### src/rtl/tag_alloc_ctrl.sv
// tag_alloc_ctrl: free-list tag allocator with round-robin arbitration of returned tags
module tag_alloc_ctrl #(
    parameter int NUM_SRC = 4,
    parameter int TAG_W   = 6,
    parameter int SIZE    = 64,
    localparam int PW     = $clog2(NUM_SRC),
    localparam int CW     = $clog2(SIZE) + 1
) (
    input  logic                     clk,
    input  logic                     rst,
    input  logic                     disp_req,
    output logic                     disp_gnt,
    output logic [TAG_W-1:0]         disp_tag,
    input  logic [NUM_SRC-1:0]       ret_valid,
    input  logic [NUM_SRC*TAG_W-1:0] ret_tag,
    output logic [NUM_SRC-1:0]       ret_ready,
    input  logic [TAG_W-1:0]         fl_tag_out,
    output logic                     fl_pull,
    output logic [TAG_W-1:0]         fl_tag_in,
    output logic                     fl_push,
    input  logic                     fl_full,
    input  logic                     fl_empty,
    output logic [CW-1:0]            free_cnt,
    output logic                     dbl_free_err
);
    logic [NUM_SRC-1:0] hold_v;
    logic [TAG_W-1:0]   hold_tag [NUM_SRC];
    logic [PW-1:0]      rr_ptr;
    logic [PW-1:0]      gnt_idx;
    logic               any_v;

    assign disp_gnt  = disp_req & ~fl_empty;
    assign disp_tag  = fl_tag_out;
    assign fl_pull   = disp_gnt;
    assign ret_ready = ~hold_v;
    assign fl_push   = any_v & ~fl_full;
    assign fl_tag_in = fl_push ? hold_tag[gnt_idx] : '0;

    // scan from the farthest offset down so the closest source to rr_ptr wins
    always_comb begin
        any_v   = 1'b0;
        gnt_idx = rr_ptr;
        for (int k = NUM_SRC - 1; k >= 0; k--) begin
            if (hold_v[rr_ptr + PW'(k)]) begin
                any_v   = 1'b1;
                gnt_idx = rr_ptr + PW'(k);
            end
        end
    end

    always_ff @(posedge clk or negedge rst) begin
        if (!rst) begin
            hold_v       <= '0;
            for (int i = 0; i < NUM_SRC; i++) hold_tag[i] <= '0;
            rr_ptr       <= '0;
            free_cnt     <= CW'(SIZE);
            dbl_free_err <= 1'b0;
        end else begin
            for (int i = 0; i < NUM_SRC; i++) begin
                if (fl_push && gnt_idx == PW'(i)) hold_v[i] <= 1'b0;
                else if (ret_valid[i] && !hold_v[i]) begin
                    hold_v[i]   <= 1'b1;
                    hold_tag[i] <= ret_tag[i*TAG_W +: TAG_W];
                end
            end
            if (fl_push) rr_ptr <= gnt_idx + 1'b1;
            if (fl_push && !fl_pull && free_cnt != CW'(SIZE)) free_cnt <= free_cnt + 1'b1;
            else if (fl_pull && !fl_push && free_cnt != '0) free_cnt <= free_cnt - 1'b1;
            if (|hold_v && free_cnt == CW'(SIZE)) dbl_free_err <= 1'b1;
        end
    end
endmodule
### config.mk
export PLATFORM = asap7
export DESIGN_NAME = tag_alloc_ctrl
export DESIGN_NICKNAME = d
export VERILOG_FILES = /design/src/rtl/tag_alloc_ctrl.sv
export SDC_FILE = /design/constraint.sdc
export NUM_CORES = 1
export LEC_CHECK = 0
export BUFFER_PORTS_ARGS = -buffer_cell BUFx2_ASAP7_75t_R
export CAP_MARGIN = 20
export CELL_PAD_IN_SITES_DETAIL_PLACEMENT = 1
export CELL_PAD_IN_SITES_GLOBAL_PLACEMENT = 2
export CORE_MARGIN = 2.5
export CORE_UTILIZATION = 35
export CORNER = BC
export DETAILED_ROUTE_END_ITERATION = 8
export PLACE_DENSITY_LB_ADDON = 0.1
export SLEW_MARGIN = 20
export SYNTH_ARGS = -nofsm -noshare
export SYNTH_HDL_FRONTEND = slang
export SYNTH_SLANG_ARGS = --single-unit
export TNS_END_PERCENT = 5
### constraint.sdc
# times in ps, capacitances in fF
create_clock -name clk -period 300 [get_ports clk]
set_input_delay 60 -clock clk [delete_from_list [all_inputs] [get_ports clk]]
set_output_delay 60 -clock clk [all_outputs]
set_load 2 [all_outputs]
==> results of run 1 <==
registers in the layout (all words and copies together) (netlist names):
signal,count
dbl_free_err,1
free_cnt,7
hold_tag,24
hold_v,4
rr_ptr,2
cell families (layout without fill, tap and decap cells):
| logic type | count (synthesis) | in the layout | synth area share |
|---|---|---|---|
| AO/OA/AOI/OAI | 80 | 80 | 0.289 |
| XOR/XNOR | 8 | 8 | 0.0404 |
| other | 1 | 38 | 0.00136 |
| buffers and inverters | 40 | 103 | 0.0736 |
| AND/OR/NAND/NOR | 52 | 52 | 0.147 |
| flip-flops | 38 | 38 | 0.449 |
area by class of cell:
| type | count | area, sq um |
|---|---|---|
| Tie cell | 38 | 1.66 |
| Inverter | 22 | 1.01 |
| Sequential cell | 38 | 14.4 |
| Multi-Input combinational cell | 140 | 15.5 |
| Clock buffer | 8 | 0.846 |
| Fill cell | 607 | 45.8 |
| Timing Repair Buffer | 73 | 5.99 |
| Tap cell | 68 | 1.98 |
routing by layer:
layer | track usage | wire length [microns] | vias to the layer above
M5 | 0.0198 | 45 | 2
M4 | 0.0247 | 82 | 43
M7 | 0 | 0 | -
M2 | 0.0918 | 303 | 1262
M6 | 0 | 0 | 0
M3 | 0.0869 | 385 | 99
M1 | - | - | 901
worst max-delay path by stage:
stage                                from            to
detailed placement  hold_v[2]$_DFFE_PN0P_  fl_tag_in[3]
global placement    hold_v[2]$_DFFE_PN0P_  fl_tag_in[2]
floorplan           hold_v[2]$_DFFE_PN0P_  fl_tag_in[0]
CTS                 hold_v[2]$_DFFE_PN0P_  fl_tag_in[3]
global route        hold_v[2]$_DFFE_PN0P_  fl_tag_in[3]
finish              hold_v[2]$_DFFE_PN0P_  fl_tag_in[3]
placed cells by master (no fill, tap or decap), types with 4 or more instances in the layout:
master and n:
BUFx2 57, OA21x2 48, DFFASRHQNx1 38, TIEHIx1 38
NAND2x1 32, INVx1 19, BUFx3 15, AOI211x1 13
AO21x1 7, XNOR2x2 7, AO32x1 5, BUFx6f 5
AND2x2 4
what timing repair did:
action                     in CTS  in global routing
setup buffers                  10                  3
gates resized for setup         6                 19
gates cloned                    0                  3
setup endpoints to repair       6                  6
pin swaps                       1                  7
report_power, final:
part           leakage, nW  switching (mW)  total (mW)  internal (mW)
logic                 15.1           0.330       0.742          0.412
clock network        0.641          0.0645       0.129         0.0642
registers             4.66          0.0999       0.430          0.330
total                 20.4           0.494        1.30          0.807
==> results.cfg, run 1 <==
[setup_path]
crit_buf_inv = 2
cp.arrival_ps = 233
regToRegStartpoint = hold_v[2]$_DFFE_PN0P_
path_depth = 8
crit_slowest_cell = DFFASRHQNx1
crit_family = compound AO/OA/AOI/OAI gates
r2r_slack_ps = 57
critPathRequiredTime_ps = 240
crit_chain = NAND2x1, OA211x2, AO21x2, NOR2x2, BUFx6f, AOI211x1, OA21x2, BUFx2
r2r_end = free_cnt[2]$_DFFE_PN0P_
cp-start-kind = flip-flop
crit_type = reg -> out
slowest_delay_ps = 57
endpoint_kind = primary output
crit_fanout = 7
r2r.worst_path.cells = 7

[drt]
routed_wl_microns = 816
antenna_left = 0
wl_per_cell_microns = 2.11
drcViolationCount = 0
route.vias.total = 2307
drt_pass1_iterations = 4
vias_per_cell = 5.96
drt_iter0_drc = 49

[floorplanning]
floorplan.initialDensity = 0.368
rows = 34
die_x_microns = 14.6
core_sq_um = 87.2
dieHeight_microns = 14.6
die_area_sq_um = 212
ios = 66

[synthesis]
syn_area_sq_um = 32.1
ys_top_cells_by_area = DFFASRHQNx1 (45%), OA21x2 (15%), NAND2x1 (8.7%), AOI211x1 (7.1%), BUFx2 (3.6%)
netlist_instances = 219
yosysTopAreaCell = DFFASRHQNx1
avgSynthCellArea_sq_um = 0.147
ys.flop_type = DFFASRHQNx1
seq_area_frac_synth = 0.449
yosysWarningCount = 1
synthArstFlopShare = 1.00
netlist.area_leader.share = 0.449
ys_seq_elements = 38
synth.most_common_cell = OA21x2
ys_types = 26
synth_common_cells = OA21x2 (48), DFFASRHQNx1 (38), NAND2x1 (32)

[min_path]
hold_path_depth = 2
worstHoldEndpoint = hold_tag[6]$_DFFE_PN0P_
worstHoldStart = ret_tag[12]
min_path_type = in -> reg

[layout]
drive_above_1_share = 0.480
num-nets-final = 357
instances_no_fill = 387
fin_area_sq_um = 41.4
syn_to_final_growth_pct = 29.0
num_antenna_cells = 0
post-route-util = 0.475

[power]
ir_drop_uv = 5140
p_per_area_mw_per_mm2 = 31400
total_power_mw = 1.30
leakagePower_nw = 20.4

[global_route]
grt_pass1_wl_microns = 1220
grt_max_degree = 39
grt_pass1_vias = 2295
grt_overflow = 0
grt_usage = 0.0455

[sta]
fin_skew_ps = 3.21
setup_viol = 0
min_period_over_period = 0.976
post-route-worst-setup-slack_ps = 7.20
tightest_slew_ps = 130
fin_tns_setup_ps = 0
finalHoldViolCount = 0
rsz0062_at_grt = yes
holdWs_ps = 31.9
fmax_mhz = 3420
min_period_ps = 293
slew_headroom = 0.594
final_max_slew_viol_count = 0

[place]
dp.cells = 363
place_hpwl_microns = 607
numPortBuffers = 53
placed_cell_area_sq_um = 38.5
post-place-ws_ps = 28.8
gp_congestion = 0.536

[run_status]
status = finished clean

[clock_network]
cts_sinks = 38
h-tree-depth = 2
cts_tree = done
clk_pin_slew_ps = 27
ctsRootBufferMaster = BUFx2
cts_buffer_depth = 2
cts-buffers-inserted = 5
hold_buffers = 0
clock_latency_ps = 39

[run]
cap_violations = 0
(Power assumes the default switching activity.)
==> run 2, diff against run 1 <==
- CORE_ASPECT_RATIO: unset -> 1.2
==> run 2 against run 1 <==
Compared with the run above: via count is 1.2% higher; count of clock-buffer cells in the layout unchanged; die area is 0.20% higher; worst hold slack improved by 0.21 ps; clock skew up 0.18 ps; final area hardly changed; combinational power is 1% lower; register-to-register slack improved by 11 ps; total power is 0.81% lower; utilization decreased by 1.0 points; critical endpoint is now fl_tag_in[4]; largest power group unchanged.
==> results.cfg, run 2 (synthesized netlist as in run 1, its figures left out) <==
[drt]
drt_pass1_iterations = 3
antenna_left = 0
route.vias.total = 2335
drcViolationCount = 0
routed_wl_microns = 804
vias_per_cell = 5.94
wl_per_cell_microns = 2.05
drt_iter0_drc = 43

[sta]
tightest_slew_ps = 132
fmax_mhz = 3350
fin_skew_ps = 3.39
setup_viol = 0
min_period_ps = 299
slew_headroom = 0.588
finalHoldViolCount = 0
post-route-worst-setup-slack_ps = 1.08
min_period_over_period = 0.996
final_max_slew_viol_count = 0
rsz0062_at_grt = yes

[setup_path]
critPathRequiredTime_ps = 240
crit_fanout = 12
r2r_slack_ps = 68
cp-start-kind = flip-flop
cp.arrival_ps = 239
regToRegStartpoint = hold_v[1]$_DFFE_PN0P_
endpoint_kind = primary output
crit_type = reg -> out
r2r_end = free_cnt[2]$_DFFE_PN0P_
r2r.worst_path.cells = 7

[clock_network]
cts_buffer_depth = 2
cts_tree = done
h-tree-depth = 2
hold_buffers = 0
cts-buffers-inserted = 5
cts_sinks = 38
clock_latency_ps = 39
clk_pin_slew_ps = 26
ctsRootBufferMaster = BUFx2

[floorplanning]
rows = 38
floorplan.initialDensity = 0.360
dieHeight_microns = 15.5
core_sq_um = 89.2
die_x_microns = 13.7
ios = 66
die_area_sq_um = 213

[power]
p_per_area_mw_per_mm2 = 31200
leakagePower_nw = 20.2
ir_drop_uv = 5190

[layout]
top_regs = hold_tag x24, free_cnt x7, hold_v x4
top_register = hold_tag
layout_commonest_cell = BUFx2
drive_above_1_share = 0.467
largest_reg_flops = 24
num-nets-final = 355
mostFrequentLayoutCells = BUFx2 (53), OA21x2 (48), DFFASRHQNx1 (38), TIEHIx1 (38), NAND2x1 (32)
syn_to_final_growth_pct = 29.0
num_antenna_cells = 0
post-route-util = 0.464

[global_route]
grt_overflow = 0
grt_usage = 0.0454
grt_pass1_vias = 2348
grt_max_degree = 39
grt_pass1_wl_microns = 1250

[place]
numPortBuffers = 53
post-place-ws_ps = 29.0
gp_congestion = 0.539
place_hpwl_microns = 605

[run_status]
status = finished clean

[min_path]
hold_path_depth = 2
min_path_type = in -> reg
worstHoldStart = ret_tag[6]
worstHoldEndpoint = hold_tag[12]$_DFFE_PN0P_

[run]
cap_violations = 0
run 2: what timing repair did:
action,CTS,global route
gates cloned,1,1
setup buffers,11,1
pin swaps,7,8
hold endpoints to repair,0,0
resized for setup,11,11
endpoints found under the setup margin,6,6
run 2: routing by layer:
metal / vias up / track usage / wire, microns
M3: 100 / 0.0877 / 382
M4: 41 / 0.0197 / 60
M6: 0 / 0 / 0
M2: 1297 / 0.0879 / 296
M1: 897 / - / -
M7: - / 0 / 0
M5: 0 / 0.0277 / 63
run 2: worst max-delay path, stage by stage, from the launching register on:
cell and delay (ps):
DFFASRHQNx1 60, INVx1 16, AO21x1 19, AO21x2 22
BUFx6f 18, OA21x2 18, AOI211x1 11, OA21x2 19
BUFx3 13
run 2: worst max path at each step:
stage                              end  slack (ps)  depth (start not counted)             startpoint
after floorplan           fl_tag_in[0]          33                          7  hold_v[2]$_DFFE_PN0P_
after global placement    fl_tag_in[4]          29                          8  hold_v[2]$_DFFE_PN0P_
after detailed placement  fl_tag_in[4]          29                          8  hold_v[2]$_DFFE_PN0P_
after CTS                 fl_tag_in[0]       -0.02                          8  hold_v[3]$_DFFE_PN0P_
after global routing      fl_tag_in[4]          -8                          8  hold_v[3]$_DFFE_PN0P_
final                     fl_tag_in[4]           1                          8  hold_v[3]$_DFFE_PN0P_
run 2: cell type report:
class                   instances  area (sq um)
fillers                       611          47.8
multi-input cells             140          15.5
flip-flops and latches         38          14.4
repair buffers                 71          5.82
well taps                      76          2.22
tie cells                      38          1.66
inverters                      22         0.977
clock buffers                   8         0.846
run 2: power breakdown:
group | total, mW | switching, mW | internal, mW
sequential | 0.431 | 0.101 | 0.330
combinational | 0.732 | 0.326 | 0.406
clock | 0.128 | 0.0637 | 0.0642
run 2: stage by stage:
| stage | setup TNS [ps] | instance area, sq um | cells | total power, mW | hold slack [ps] |
|---|---|---|---|---|---|
| finish | 0 | 41.4 | 393 | 1.29 | 32.1 |
| floorplan | 0 | 33.7 | 256 | 0.950 | 34.2 |
| global route | -41.6 | 41.4 | 393 | 1.35 | 28.3 |
| CTS | -0.0204 | 40.9 | 391 | 1.28 | 30.4 |
| global placement | 0 | 38.8 | 371 | 1.08 | 37.4 |
| detailed placement | 0 | 38.8 | 371 | 1.08 | 37.8 |
==> run 3, diff against run 2 <==
- SETUP_SLACK_MARGIN: unset -> 30.0
==> run 3 against run 2 <==
Compared with the run above: global-route usage about the same; non-clock buffer count unchanged; fmax increased by 0.18%; sequential cell count unchanged; largest cell class unchanged; largest power group unchanged.
==> results.cfg, run 3 (synthesized netlist as in run 1, its figures left out) <==
[layout]
mostFrequentLayoutCells = BUFx2 (53), OA21x2 (48), DFFASRHQNx1 (38), TIEHIx1 (38), NAND2x1 (32)
largest_reg_flops = 24
num-nets-final = 355
post-route-util = 0.465
top_regs = hold_tag x24, free_cnt x7, hold_v x4
syn_to_final_growth_pct = 29.2
drive_above_1_share = 0.470
instances_no_fill = 393
num_antenna_cells = 0
fillerInstances = 613
fin_area_sq_um = 41.5
top_register = hold_tag
layout_commonest_cell = BUFx2

[clock_network]
cts_tree = done
cts_buffer_depth = 2
cts-buffers-inserted = 5
clock_latency_ps = 39
ctsRootBufferMaster = BUFx2
h-tree-depth = 2
clk_pin_slew_ps = 26
cts_sinks = 38

[floorplanning]
die_x_microns = 13.7
die_area_sq_um = 213
ios = 66
dieHeight_microns = 15.5
core_sq_um = 89.2
floorplan.initialDensity = 0.360
rows = 38

[drt]
m4_length_microns = 62
drt_iter0_drc = 45
wl_per_cell_microns = 2.05
antenna_left = 0
drt-m2-wl_microns = 298
drcViolationCount = 0
dr_wl_m3_microns = 381
routed_wl_microns = 806
vias_per_cell = 5.93
drt_pass1_iterations = 3
route.vias.total = 2331

[place]
place_hpwl_microns = 605
gp_congestion = 0.539
placed_cell_area_sq_um = 38.8
numPortBuffers = 53
dp.cells = 371

[global_route]
grt_max_degree = 39
grt_pass1_wl_microns = 1240
grt_pass1_vias = 2348
grt_overflow = 0
grt_usage = 0.0454

[setup_path]
regToRegStartpoint = hold_v[1]$_DFFE_PN0P_
crit_fanout = 12
endpoint_kind = primary output
r2r.worst_path.cells = 7
cp.arrival_ps = 238
r2r_end = free_cnt[2]$_DFFE_PN0P_
crit_type = reg -> out
r2r_slack_ps = 65
cp-start-kind = flip-flop
critPathRequiredTime_ps = 240

[min_path]
hold_path_depth = 2
min_path_type = in -> reg
worstHoldEndpoint = hold_tag[12]$_DFFE_PN0P_
worstHoldStart = ret_tag[6]

[sta]
setup_viol = 0
tightest_slew_ps = 132
min_period_over_period = 0.995
fin_skew_ps = 3.39
slew_headroom = 0.589
finalHoldViolCount = 0
final_max_slew_viol_count = 0
min_period_ps = 298
fmax_mhz = 3350
holdWs_ps = 32.1
rsz0062_at_grt = yes

[run_status]
status = finished clean

[power]
p_per_area_mw_per_mm2 = 31200
ir_drop_uv = 5170
leakagePower_nw = 20.3

[run]
cap_violations = 0
==> run 3: changes by cell type in the layout (fill, tap and decap cells not counted) <==
cell,previous run,this run
BUFx4f,2,1
INVx3,0,1
BUFx6f,4,5
INVx1,21,20
==> run 3: per-layer routing <==
| metal | share of wire | GRT usage |
|---|---|---|
| M4 | 0.077 | 0.0197 |
| M2 | 0.37 | 0.0876 |
| M7 | 0 | 0 |
| M5 | 0.078 | 0.0277 |
| M3 | 0.47 | 0.0877 |
| M6 | 0 | 0 |
==> run 3: per-stage QoR <==
| step | total power [mW] | worst slack (ps) | TNS, ps |
|---|---|---|---|
| 2_1_floorplan | 0.950 | 32.8 | 0 |
| 3_3_place_gp | 1.08 | 29.4 | 0 |
| 3_5_place_dp | 1.08 | 29.0 | 0 |
| 4_1_cts | 1.29 | 0.958 | 0 |
| 5_1_grt | 1.35 | -7.78 | -41.1 |
| 6_report | 1.29 | 1.61 | 0 |
==> run 3: area by class of cell <==
type,instances,area (sq um),share of cell area
inverter,22,1.01,0.0243
tie,38,1.66,0.0401
timing repair buffer,71,5.85,0.141
clock buffer,8,0.846,0.0204
multi-input combinational,140,15.5,0.374
sequential,38,14.4,0.347
tap,76,2.22,0.0534
==> run 3: worst max path at each step <==
stage	startpoint	end	slack, ps	cells past startpoint
floorplan	hold_v[2]$_DFFE_PN0P_	fl_tag_in[0]	33	7
global route	hold_v[3]$_DFFE_PN0P_	fl_tag_in[3]	-8	8
finish	hold_v[3]$_DFFE_PN0P_	fl_tag_in[1]	2	8
global placement	hold_v[2]$_DFFE_PN0P_	fl_tag_in[4]	29	8
CTS	hold_v[3]$_DFFE_PN0P_	fl_tag_in[5]	1	8
detailed placement	hold_v[2]$_DFFE_PN0P_	fl_tag_in[4]	29	8
==> run 3: worst max-delay path, cell delays in order, from the launching register on <==
cell and delay, ps:
DFFASRHQNx1 60, INVx1 16, AO21x1 19, AO21x2 22, BUFx6f 18, OA21x2 19
AOI211x1 10, OA21x2 18, BUFx3 14
==> run 3: report_power, final <==
part / leakage (nW) / switching, mW / internal [mW]
registers: 4.66 / 0.101 / 0.330
clock network: 0.641 / 0.0636 / 0.0642
logic: 15.0 / 0.326 / 0.408
==> run 3: repair_timing <==
item,in CTS,in global routing
endpoints found under the setup margin,7,7
hold buffers,0,0
resized for setup,15,9
pin swaps,12,8
setup buffers,11,1
hold endpoints to repair,0,0
gates cloned,1,1
